File: src/rtl/debounce_pkg.sv
// Shared constants and width helper for the multi-channel debouncer.
// Long-press logic is controlled by the DEBOUNCE_LONGPRESS_EN macro in debounce_channel.
package debounce_pkg;

    localparam int TICK_DIV_1MS_50M     = 50000;
    localparam int STABLE_TICKS_DEFAULT = 20;
    localparam int LONG_TICKS_DEFAULT   = 1000;

    // Width needed to hold the values 0..n-1. The result is never less than
    // one bit, so degenerate parameters still give legal vectors.
    function automatic int cnt_width(input int n);
        return (n <= 1) ? 1 : $clog2(n);
    endfunction

endpackage

File: src/rtl/debounce_channel.sv
// One debouncer lane: synchroniser, stability counter, rise/fall pulses and,
// when DEBOUNCE_LONGPRESS_EN is defined, a one-shot long-press detector.
module debounce_channel
    import debounce_pkg::*;
#(
    parameter int SYNC_STAGES  = 2,
    parameter int STABLE_TICKS = STABLE_TICKS_DEFAULT,
    parameter int LONG_TICKS   = LONG_TICKS_DEFAULT
) (
    input  logic clk_50M,
    input  logic reset_n,
    input  logic tick,
    input  logic inp,
    output logic outp,
    output logic rise,
    output logic fall,
    output logic hold
);

    localparam int CW = cnt_width(STABLE_TICKS);

    if (SYNC_STAGES < 2 || STABLE_TICKS < 1 || LONG_TICKS < 1) begin : g_bad_params
        $error("debounce_channel: illegal parameter value");
    end

    logic [SYNC_STAGES-1:0] sync_q, sync_d;
    logic [CW-1:0]          cnt_q, cnt_d;
    logic                   outp_q, outp_d;
    logic                   rise_q, rise_d;
    logic                   fall_q, fall_d;
    logic                   s;

    assign s = sync_q[SYNC_STAGES-1];

    always_comb begin
        sync_d = {sync_q[SYNC_STAGES-2:0], inp};
        cnt_d  = cnt_q;
        outp_d = outp_q;
        rise_d = 1'b0;
        fall_d = 1'b0;
        // Agreement on any cycle restarts the count, so short glitches of
        // either polarity never accumulate.
        if (s == outp_q) begin
            cnt_d = '0;
        end else if (tick) begin
            if (cnt_q == CW'(STABLE_TICKS - 1)) begin
                outp_d = s;
                cnt_d  = '0;
                rise_d = s;
                fall_d = ~s;
            end else begin
                cnt_d = cnt_q + CW'(1);
            end
        end
    end

    always_ff @(posedge clk_50M or negedge reset_n) begin
        if (!reset_n) begin
            sync_q <= '0;
            cnt_q  <= '0;
            outp_q <= 1'b0;
            rise_q <= 1'b0;
            fall_q <= 1'b0;
        end else begin
            sync_q <= sync_d;
            cnt_q  <= cnt_d;
            outp_q <= outp_d;
            rise_q <= rise_d;
            fall_q <= fall_d;
        end
    end

    assign outp = outp_q;
    assign rise = rise_q;
    assign fall = fall_q;

`ifdef DEBOUNCE_LONGPRESS_EN
    localparam int LW = cnt_width(LONG_TICKS + 1);

    logic [LW-1:0] lcnt_q, lcnt_d;
    logic          hold_q, hold_d;

    // lcnt saturates at LONG_TICKS so a held button fires exactly once.
    always_comb begin
        lcnt_d = lcnt_q;
        hold_d = 1'b0;
        if (!outp_q) begin
            lcnt_d = '0;
        end else if (tick && (lcnt_q != LW'(LONG_TICKS))) begin
            lcnt_d = lcnt_q + LW'(1);
            hold_d = (lcnt_q == LW'(LONG_TICKS - 1));
        end
    end

    always_ff @(posedge clk_50M or negedge reset_n) begin
        if (!reset_n) begin
            lcnt_q <= '0;
            hold_q <= 1'b0;
        end else begin
            lcnt_q <= lcnt_d;
            hold_q <= hold_d;
        end
    end

    assign hold = hold_q;
`else
    assign hold = 1'b0;
`endif

endmodule

File: src/rtl/multi_debounce.sv
// Multi-channel debouncer top: one free-running sample-tick prescaler shared by
// an array of debounce_channel lanes. Long-press needs DEBOUNCE_LONGPRESS_EN.
module multi_debounce
    import debounce_pkg::*;
#(
    parameter int CHANNELS     = 4,
    parameter int SYNC_STAGES  = 2,
    parameter int TICK_DIV     = TICK_DIV_1MS_50M,
    parameter int STABLE_TICKS = STABLE_TICKS_DEFAULT,
    parameter int LONG_TICKS   = LONG_TICKS_DEFAULT
) (
    input  logic                clk_50M,
    input  logic                reset_n,
    input  logic [CHANNELS-1:0] inp,
    output logic [CHANNELS-1:0] outp,
    output logic [CHANNELS-1:0] rise,
    output logic [CHANNELS-1:0] fall,
    output logic [CHANNELS-1:0] hold
);

    localparam int PW = cnt_width(TICK_DIV);

    logic [PW-1:0] presc_q, presc_d;
    logic          tick;

    // With TICK_DIV == 1 the count sits at 0 and tick is permanently high.
    always_comb begin
        tick    = (presc_q == PW'(TICK_DIV - 1));
        presc_d = tick ? '0 : presc_q + PW'(1);
    end

    always_ff @(posedge clk_50M or negedge reset_n) begin
        if (!reset_n) begin
            presc_q <= '0;
        end else begin
            presc_q <= presc_d;
        end
    end

    for (genvar gi = 0; gi < CHANNELS; gi++) begin : g_chan
        debounce_channel #(
            .SYNC_STAGES  (SYNC_STAGES),
            .STABLE_TICKS (STABLE_TICKS),
            .LONG_TICKS   (LONG_TICKS)
        ) u_chan (
            .clk_50M (clk_50M),
            .reset_n (reset_n),
            .tick    (tick),
            .inp     (inp[gi]),
            .outp    (outp[gi]),
            .rise    (rise[gi]),
            .fall    (fall[gi]),
            .hold    (hold[gi])
        );
    end

endmodule

File: config.mk
export PLATFORM = asap7
export DESIGN_NAME = multi_debounce
export DESIGN_NICKNAME = d
export VERILOG_FILES = /design/src/rtl/debounce_pkg.sv /design/src/rtl/debounce_channel.sv /design/src/rtl/multi_debounce.sv
export SDC_FILE = /design/constraint.sdc
export NUM_CORES = 1
export LEC_CHECK = 0
export CAP_MARGIN = 20
export CORE_MARGIN = 1.2
export CORE_UTILIZATION = 25
export CORNER = BC
export DETAILED_ROUTE_END_ITERATION = 6
export DONT_BUFFER_PORTS = 1
export MAX_ROUTING_LAYER = M5
export PLACE_DENSITY = 0.39
export SKIP_CTS_REPAIR_TIMING = 1
export SYNTH_ARGS = -nofsm -noshare
export SYNTH_HDL_FRONTEND = slang
export SYNTH_SLANG_ARGS = --single-unit
File: constraint.sdc
# times in ps, capacitances in fF
create_clock -name clk_50M -period 195 [get_ports clk_50M]
set_input_delay 39 -clock clk_50M [delete_from_list [all_inputs] [get_ports clk_50M]]
set_output_delay 39 -clock clk_50M [all_outputs]
set_load 0.5 [all_outputs]
==> impl_metrics.csv, run 1 <==
group,metric,value,unit
run_status,status,"finished, violations left",
run_status,violations,"negative setup slack",
synth,synthCells,268,
power_and_ir_drop,p_leak,23.2,nW
power_and_ir_drop,combPwrFrac,0.059,
worst_hold_path,hold_depth,3,
synth,yosysWarnings,1,
finish,final_cells,443,
grt,grt_pass1_vias,2227,
worst_setup_path,arrival,228,ps
drt,dr_wl_m3,322,um
timing,fmax,5120,MHz
drt,first_pass_iters,2,
timing,rsz0062_at_grt,"true",
timing,hold_ws,12.8,ps
die,initial_core_util,0.254,
timing,worst_clock_skew,3.12,ps
synth,ys_seq_area_frac,0.514,
worst_setup_path,r2r_start,"presc_q[3]",
synth,synth_area,41.3,sq um
worst_setup_path,r2r_end,"g_chan[1].u_chan.cnt_q[3]",
drt,drt-total-wl,669,um
worst_setup_path,reg2reg_depth,6,
grt,grt_first_pass_wirelength,1090,um
timing,slew_headroom,0.412,
worst_setup_path,r2r_slack,-0.2,ps
clock_network,root_buffer,"BUFx4",
finish,n_fill_cell,746,
power_and_ir_drop,totalPowerFinal,0.529,mW
die,die_h,15.2,um
grt,grt_util_all_layers,0.0485,
finish,finalNetCount,354,
timing,layout_min_cycle_time,195,ps
timing,period_share,1.00,
clock_network,cts_buffers,5,
finish,regArea,21.2,sq um
clock_network,clk_latency,45,ps
placement,dp_cells,421,
power_and_ir_drop,p_seq_frac,0.490,
drt,m4_wirelength,35,um
synth,ys_ff_latch,56,
finish,design_area,48.7,sq um
placement,routabilityCongestion,0.546,
timing,tightest_slew,188,ps
drt,wl_m2,294,um
drt,drc,0,
clock_network,cts.path.max_buffers,2,
power_and_ir_drop,power_density,10900,nW/um^2
worst_setup_path,worstPathRequired,228,ps
clock_network,htree_levels,2,
finish,multiInputGateArea,16.2,sq um
power_and_ir_drop,p_int,0.356,mW
worst_setup_path,crit_chain,"OR4x2 -> NOR2x2 -> BUFx3 -> AND5x1 -> XNOR2x2 -> AND2x2",
timing,finalWorstSetupSlack,-0.213,ps
run,cap_violations,0,
finish,drive_gt1_frac,0.295,
power_and_ir_drop,clkPwrFrac,0.452,
die,die_w,15.2,um
timing,drv_slew,0,
placement,place_area,46.7,sq um
timing,hold_violations,0,
worst_setup_path,criticalPathCategory,"reg -> reg",
synth,yosysUniqueCellTypes,29,
finish,area_growth,18.0,%
power_and_ir_drop,max-vdd-ir-drop,0.00401,V
power_and_ir_drop,switchingPower,0.173,mW
drt,post_drt_wl_per_cell,1.51,um
worst_setup_path,startpoint_type,"flip-flop",
finish,n_antenna_cell,0,
worst_hold_path,hold_path.class,"in -> reg",
die,dieArea,232,sq um
synth,synth_ff_type,"DFFASRHQNx1",
worst_hold_path,min_from,"inp[1]",
clock_network,clkSinkCount,56,
die,placeableCoreArea,162,sq um
drt,drt_iter0_drc,41,
placement,hpwl,452,um
drt,num_vias,2444,
clock_network,clk_pin_slew_worst_paths,24,ps
worst_hold_path,holdPathEnd,"g_chan[1].u_chan.sync_q[0]",
synth,avgSynthCellArea,0.154,sq um
synth,synthArstFlopShare,1.00,
worst_setup_path,crit_path_top_delay_cell,"DFFASRHQNx1",
worst_setup_path,crit_fanout,7,
placement,io_buffers,0,
worst_setup_path,end_kind,"flip-flop",
die,ios,22,
grt,grt.overflow.total,0,
worst_setup_path,crit_path_max_incr_delay,45,ps
timing,setup_viol,1,
drt,viasPerCell,5.52,
die,rows,47,
drt,ant_nets,0,
grt,grt_max_degree,57,
clock_network,cts_tree,"done",
power_and_ir_drop,swShare,0.327,
==> worst max-delay path by stage <==
stage,startpoint,end,slack (ps)
3_5_place_dp,presc_q[3],g_chan[3].u_chan.cnt_q[1],0.6
6_report,presc_q[3],g_chan[1].u_chan.cnt_q[3],-0.2
5_1_grt,presc_q[3],g_chan[1].u_chan.cnt_q[3],-4
3_3_place_gp,presc_q[1],g_chan[1].u_chan.cnt_q[3],2
2_1_floorplan,presc_q[0],g_chan[1].u_chan.cnt_q[2],-5
4_1_cts,presc_q[3],g_chan[1].u_chan.cnt_q[3],-2
==> cell usage in the layout, fill, tap and decap left out, types with 8 or more instances in the layout <==
cell type	n
XOR2x2	10
AOI21x1	9
AND4x1	17
AO21x1	9
BUFx3	21
INVx1	48
XNOR2x2	10
AND2x2	13
OA21x2	14
AND3x1	12
DFFASRHQNx1	56
NAND2x1	10
AND5x1	8
TIEHIx1	56
BUFx2	13
==> critical path: cells and delay by family (launching register included) <==
family / cells / cell delay [ps]
simple gates: 4 / 99
buf+inv: 1 / 17
flops: 1 / 45
xor+xnor: 1 / 22
==> power groups by stage <==
| stage | registers [mW] | logic, mW | clock network (mW) |
|---|---|---|---|
| 5_1_grt | 0.260 | 0.0340 | 0.262 |
| 6_report | 0.259 | 0.0310 | 0.239 |
| 3_3_place_gp | 0.268 | 0.0168 | 0 |
| 3_5_place_dp | 0.268 | 0.0167 | 0 |
| 2_1_floorplan | 0.268 | 0.0175 | 0 |
| 4_1_cts | 0.259 | 0.0167 | 0.250 |
==> registers in the layout, indices dropped and copies added (netlist names) <==
signal	cells
presc_q	16
g_chan.u_chan.fall	4
g_chan.u_chan.rise	4
g_chan.u_chan.sync_q	8
g_chan.u_chan.outp	4
g_chan.u_chan.cnt_q	20
==> cells by family (layout without fill, tap and decap cells) <==
| group | count (synthesis) | in the layout | synth area share |
|---|---|---|---|
| AND/OR/NAND/NOR | 84 | 84 | 0.208 |
| buffers and inverters | 68 | 91 | 0.0915 |
| flip-flops | 56 | 56 | 0.514 |
| AO/OA/AOI/OAI | 38 | 38 | 0.106 |
| XOR/XNOR | 20 | 20 | 0.0777 |
| other | 2 | 60 | 0.00212 |
==> cell type report <==
type,instances,share of cell area
Tap cell,94,0.0563
Clock inverter,2,0.00359
Clock buffer,6,0.0141
Sequential cell,56,0.436
Timing Repair Buffer,35,0.0602
Tie cell,60,0.0539
Inverter,48,0.0431
Multi-Input combinational cell,142,0.333
==> routing by layer <==
layer,part of all wire,up-vias,GRT usage
M7,0,-,-
M6,0,0,-
M5,0.024,0,0.0107
M4,0.052,17,0.0166
M3,0.48,49,0.0708
M2,0.44,1415,0.0846
M1,-,963,-
==> cell usage after synthesis (2+ instances only) <==
cell type / instances / area (sq um)
OA21x2: 14 / 1.43
NAND2x1: 10 / 0.875
XNOR2x2: 10 / 1.60
INVx1: 48 / 2.10
NOR2x1: 7 / 0.612
BUFx2: 17 / 1.24
BUFx6f: 3 / 0.437
AOI21x1: 9 / 1.05
OAI21x1: 2 / 0.233
AO21x1: 9 / 0.787
OA31x2: 4 / 0.875
OR3x1: 6 / 0.525
AND5x1: 8 / 0.933
DFFASRHQNx1: 56 / 21.2
XOR2x2: 10 / 1.60
AND4x1: 17 / 1.74
AND2x2: 13 / 1.14
NOR3x1: 2 / 0.321
AND3x4: 2 / 0.408
AND3x1: 12 / 1.05
==> through the flow <==
stage,worst slack (ps),util,setup TNS [ps]
final,-0.213,0.300,-0.213
after floorplan,-5.11,-,-17.6
after CTS,-2.05,0.293,-7.94
after global routing,-4.20,0.300,-33.7
after global placement,2.17,0.288,0
after detailed placement,0.623,0.288,0
(Power assumes the default switching activity.)
==> run 2, diff against run 1 <==
CORE_ASPECT_RATIO = 1.25   (was unset)
==> run 2 against run 1 <==
  * The flow still finishes with violations (negative setup slack)
  * Non-clock buffer count is 3 lower
  * Critical path depth shrank 1
  * Sequential share of layout area fell by 1.1 points
  * Clock-buffer cell count is the same
==> impl_metrics.csv, run 2 (synthesized netlist as in run 1, its figures left out) <==
group,metric,value,unit
run_status,status,"finished, violations left",
run_status,violations,"negative setup slack",
finish,reg_top3,"g_chan.u_chan.cnt_q: 20 flops, presc_q: 16 flops, g_chan.u_chan.sync_q: 8 flops",
drt,drc,0,
die,dieArea,233,sq um
drt,drt-total-wl,710,um
finish,largest_register,"g_chan.u_chan.cnt_q",
grt,grt_first_pass_wirelength,1100,um
worst_setup_path,arrival,234,ps
power_and_ir_drop,p_leak,23.7,nW
drt,first_pass_iters,3,
clock_network,cts_buffers,5,
timing,tns,-44.7,ps
clock_network,clkSinkCount,56,
die,initial_core_util,0.257,
timing,setup_viol,13,
drt,dr_wl_m3,365,um
clock_network,cts_tree,"done",
worst_setup_path,end_kind,"flip-flop",
grt,grt.overflow.total,0,
finish,largest_register_ffs,20,
placement,place_ws,-5.42,ps
worst_setup_path,worstPathRequired,229,ps
timing,tightest_slew,190,ps
worst_setup_path,startpoint_type,"flip-flop",
power_and_ir_drop,power_density,10800,nW/um^2
placement,io_buffers,0,
run,cap_violations,0,
die,rows,52,
drt,drt_iter0_drc,28,
finish,n_antenna_cell,0,
finish,area_growth,20.9,%
placement,hpwl,464,um
drt,wl_m2,299,um
clock_network,clk_latency,46,ps
timing,hold_violations,0,
worst_setup_path,crit_fanout,6,
die,ios,22,
power_and_ir_drop,max-vdd-ir-drop,0.00397,V
die,die_w,13.9,um
grt,grt_pass1_vias,2270,
drt,post_drt_wl_per_cell,1.57,um
finish,drive_gt1_frac,0.305,
worst_setup_path,criticalPathCategory,"reg -> reg",
finish,n_fill_cell,760,
timing,drv_slew,0,
timing,fmax,4990,MHz
finish,layout_common_cells,"DFFASRHQNx1, TIEHIx1, INVx1",
worst_hold_path,hold_path.class,"in -> reg",
clock_network,htree_levels,2,
power_and_ir_drop,totalPowerFinal,0.537,mW
die,placeableCoreArea,161,sq um
timing,layout_min_cycle_time,200,ps
finish,finalNetCount,353,
drt,m4_wirelength,28,um
clock_network,clk_pin_slew_worst_paths,25,ps
drt,ant_nets,0,
timing,finalWorstSetupSlack,-5.43,ps
drt,viasPerCell,5.53,
timing,slew_headroom,0.407,
die,die_h,16.8,um
timing,worst_clock_skew,4.55,ps
grt,grt_util_all_layers,0.0477,
timing,rsz0062_at_grt,"true",
grt,grt_max_degree,57,
clock_network,cts.path.max_buffers,2,
drt,num_vias,2501,
clock_network,root_buffer,"BUFx4",
placement,routabilityCongestion,0.539,
timing,period_share,1.03,
run 2: cell count changes in the layout (fill, tap and decap cells not counted), sizes merged:
cell	previous run	this run
BUF	41	38
AND3	14	16
run 2: worst max-delay path, stage by stage, from the launching register on:
cell         delay, ps
DFFASRHQNx1         52
OR4x2               42
BUFx3               18
OR3x2               27
OR3x1               25
XOR2x2              25
run 2: per-layer routing:
layer  part of all wire  global-route usage
M2                 0.42              0.0795
M6                    0                   -
M7                    0                   -
M5                0.024              0.0112
M3                 0.51              0.0769
M4                0.039             0.00998
run 2: power by group:
part	total, mW	internal, mW	leakage, nW	switching, mW
registers	0.259	0.257	5.82	0.00209
logic	0.0296	0.00601	17.2	0.0236
clock network	0.248	0.103	0.723	0.145
run 2: area by class of cell:
type | count | area, sq um | area share
flip-flops and latches | 56 | 21.2 | 0.426
multi-input cells | 144 | 17.2 | 0.345
well taps | 104 | 3.03 | 0.0608
repair buffers | 32 | 2.80 | 0.0561
tie cells | 60 | 2.62 | 0.0526
inverters | 48 | 2.10 | 0.0421
clock buffers | 6 | 0.744 | 0.0149
clock inverters | 2 | 0.160 | 0.00322
run 2: path summary, 6_finish.rpt:
check,from,endpoint,slack (ps),cells after the start
setup / recovery,presc_q[2],presc_q[13],-5,5
hold / removal,inp[0],g_chan[0].u_chan.sync_q[0],0.8,2
setup reg to reg,presc_q[2],presc_q[13],-5,5
hold reg to reg,g_chan[0].u_chan.sync_q[0],g_chan[0].u_chan.sync_q[1],31,1
max in group asynchronous,reset_n,g_chan[1].u_chan.rise,131,1
min in group asynchronous,reset_n,presc_q[8],30,1
run 2: through the flow:
step	instances	area [sq um]	hold WS, ps	utilization
after floorplan	326	43.8	22.1	-
after global placement	429	46.8	29.1	0.291
after detailed placement	429	46.8	29.1	0.291
after CTS	437	47.7	-27.1	0.297
after global routing	452	49.9	0.165	0.310
final	452	49.9	0.822	0.310
==> run 3, diff against run 2 <==
GPL_TIMING_DRIVEN = 0   (was unset)
==> run 3 against run 2 <==
  * The run still ends with negative setup slack unresolved
  * Sequential share of layout area down 1.3 points
  * Register-to-register slack got worse by 8 ps
  * Sequential cell count unchanged
  * Hold slack better by 2.0 ps
  * Worst setup slack worse by 8.4 ps
  * Via count grew 2.0%
  * Final cell count increased by 5.1%
  * Critical path depth up 1
  * Routed wire length grew 4.9%
  * Core utilization is 0.98 points higher
  * Critical endpoint is now presc_q[15]
  * Largest cell class unchanged
  * Highest routed layer unchanged
==> impl_metrics.csv, run 3 (synthesized netlist as in run 1, its figures left out) <==
group,metric,value,unit
power_and_ir_drop,p_leak,26.5,nW
finish,largest_register,"g_chan.u_chan.cnt_q",
worst_setup_path,crit_path_top_delay_cell,"DFFASRHQNx1",
die,die_h,16.8,um
finish,multiInputGateArea,16.2,sq um
placement,io_buffers,0,
power_and_ir_drop,max-vdd-ir-drop,0.00381,V
drt,viasPerCell,5.37,
run_status,status,"finished, violations left",
finish,largest_register_ffs,20,
timing,tightest_slew,189,ps
finish,n_antenna_cell,0,
timing,finalWorstSetupSlack,-13.8,ps
timing,layout_min_cycle_time,209,ps
run,cap_violations,0,
drt,first_pass_iters,3,
timing,tns,-232,ps
worst_setup_path,r2r_slack,-14,ps
drt,num_vias,2551,
placement,hpwl,478,um
grt,grt_util_all_layers,0.0519,
die,ios,22,
worst_setup_path,arrival,241,ps
drt,post_drt_wl_per_cell,1.57,um
die,dieArea,233,sq um
grt,grt_max_degree,57,
clock_network,cts.path.max_buffers,2,
finish,layout_common_cells,"DFFASRHQNx1, TIEHIx1, INVx1",
timing,worst_clock_skew,3.17,ps
grt,grt_first_pass_wirelength,1150,um
finish,fin_util,0.320,
timing,setup_viol,35,
clock_network,cts_buffers,5,
die,rows,52,
timing,fmax,4790,MHz
clock_network,clk_latency,45,ps
clock_network,root_buffer,"BUFx4",
timing,hold_ws,2.80,ps
worst_setup_path,startpoint_type,"flip-flop",
worst_setup_path,crit_chain,"OR4x2 -> BUFx6f -> OR3x2 -> NOR3x1 -> XNOR2x2 -> AND2x2",
drt,m4_wirelength,27,um
placement,routabilityCongestion,0.527,
worst_setup_path,startpoint,"presc_q[0]",
clock_network,htree_levels,2,
finish,reg_top3,"g_chan.u_chan.cnt_q: 20 flops, presc_q: 16 flops, g_chan.u_chan.sync_q: 8 flops",
drt,ant_nets,0,
drt,dr_wl_m3,381,um
worst_setup_path,end_kind,"flip-flop",
timing,hold_violations,0,
clock_network,clkSinkCount,56,
die,die_w,13.9,um
drt,highest_layer,"M5",
die,placeableCoreArea,161,sq um
finish,n_fill_cell,810,
placement,place_ws,-23.1,ps
drt,drt-total-wl,745,um
worst_setup_path,r2r_start,"presc_q[0]",
worst_setup_path,crit_path_max_incr_delay,53,ps
timing,drv_slew,0,
worst_setup_path,endpoint,"presc_q[15]",
finish,regArea,21.2,sq um
worst_setup_path,criticalPathCategory,"reg -> reg",
worst_hold_path,hold_path.class,"in -> reg",
timing,slew_headroom,0.410,
worst_setup_path,crit_fanout,5,
finish,finalNetCount,376,
die,initial_core_util,0.257,
power_and_ir_drop,power_density,10600,nW/um^2
timing,period_share,1.07,
timing,rsz0062_at_grt,"true",
finish,drive_gt1_frac,0.340,
drt,drc,0,
grt,grt.overflow.total,0,
finish,area_growth,24.7,%
drt,drt_iter0_drc,49,
grt,grt_pass1_vias,2296,
run_status,violations,"negative setup slack",
worst_setup_path,r2r_end,"presc_q[15]",
worst_setup_path,reg2reg_depth,6,
worst_setup_path,worstPathRequired,227,ps
clock_network,cts_tree,"done",
drt,wl_m2,313,um
clock_network,clk_pin_slew_worst_paths,23,ps
## run 3: changes by cell type in the layout (fill, tap and decap cells not counted), moves of 2 or more
| cell | delta |
|---|---|
| AND5x1 | +4 |
| AND5x2 | -4 |
| BUFx12f | +3 |
| BUFx2 | +18 |
| BUFx3 | +3 |
| BUFx6f | +2 |
| BUFx8 | +2 |
## run 3: cell type report
type                    instances  share of cell area
clock inverters                 1             0.00142
repair buffers                 37              0.0629
inverters                      48              0.0411
tie cells                      60              0.0510
multi-input cells             142               0.315
clock buffers                   7              0.0167
plain buffers                  20              0.0408
flip-flops and latches         56               0.413
well taps                     104              0.0589
## run 3: layer usage
layer  vias up  global-route usage
M3          52              0.0828
M2        1472              0.0837
M5           0              0.0135
M6           0                   -
M7           -                   -
M4          20              0.0139
M1        1007                   -
## run 3: power by group
group	switching [mW]	total, mW	internal [mW]
Sequential	0.00209	0.259	0.257
Clock	0.141	0.252	0.111
Combinational	0.0242	0.0322	0.00803
## run 3: per-stage QoR
stage                     instances  total power [mW]  instance area, sq um
after global routing            475             0.567                  51.5
after CTS                       438             0.539                  47.8
after floorplan                 326             0.285                  43.8
final                           475             0.544                  51.5
after global placement          430             0.286                  46.8
after detailed placement        430             0.286                  46.8
## run 3: worst min path at each step
stage                       start                         end  slack (ps)  cells past startpoint
after floorplan           reset_n   g_chan[0].u_chan.cnt_q[0]          22                      0
after global placement    reset_n                  presc_q[9]          28                      0
after detailed placement  reset_n                  presc_q[9]          29                      0
after CTS                 reset_n                  presc_q[9]         -28                      0
after global routing       inp[2]  g_chan[2].u_chan.sync_q[0]        -0.4                      2
final                      inp[2]  g_chan[2].u_chan.sync_q[0]           3                      2
## run 3: critical path: cells and delay by family, from the launching register on
family | cells | cell delay [ps]
flops | 1 | 53
buf+inv | 1 | 17
xor+xnor | 1 | 23
simple gates | 4 | 101
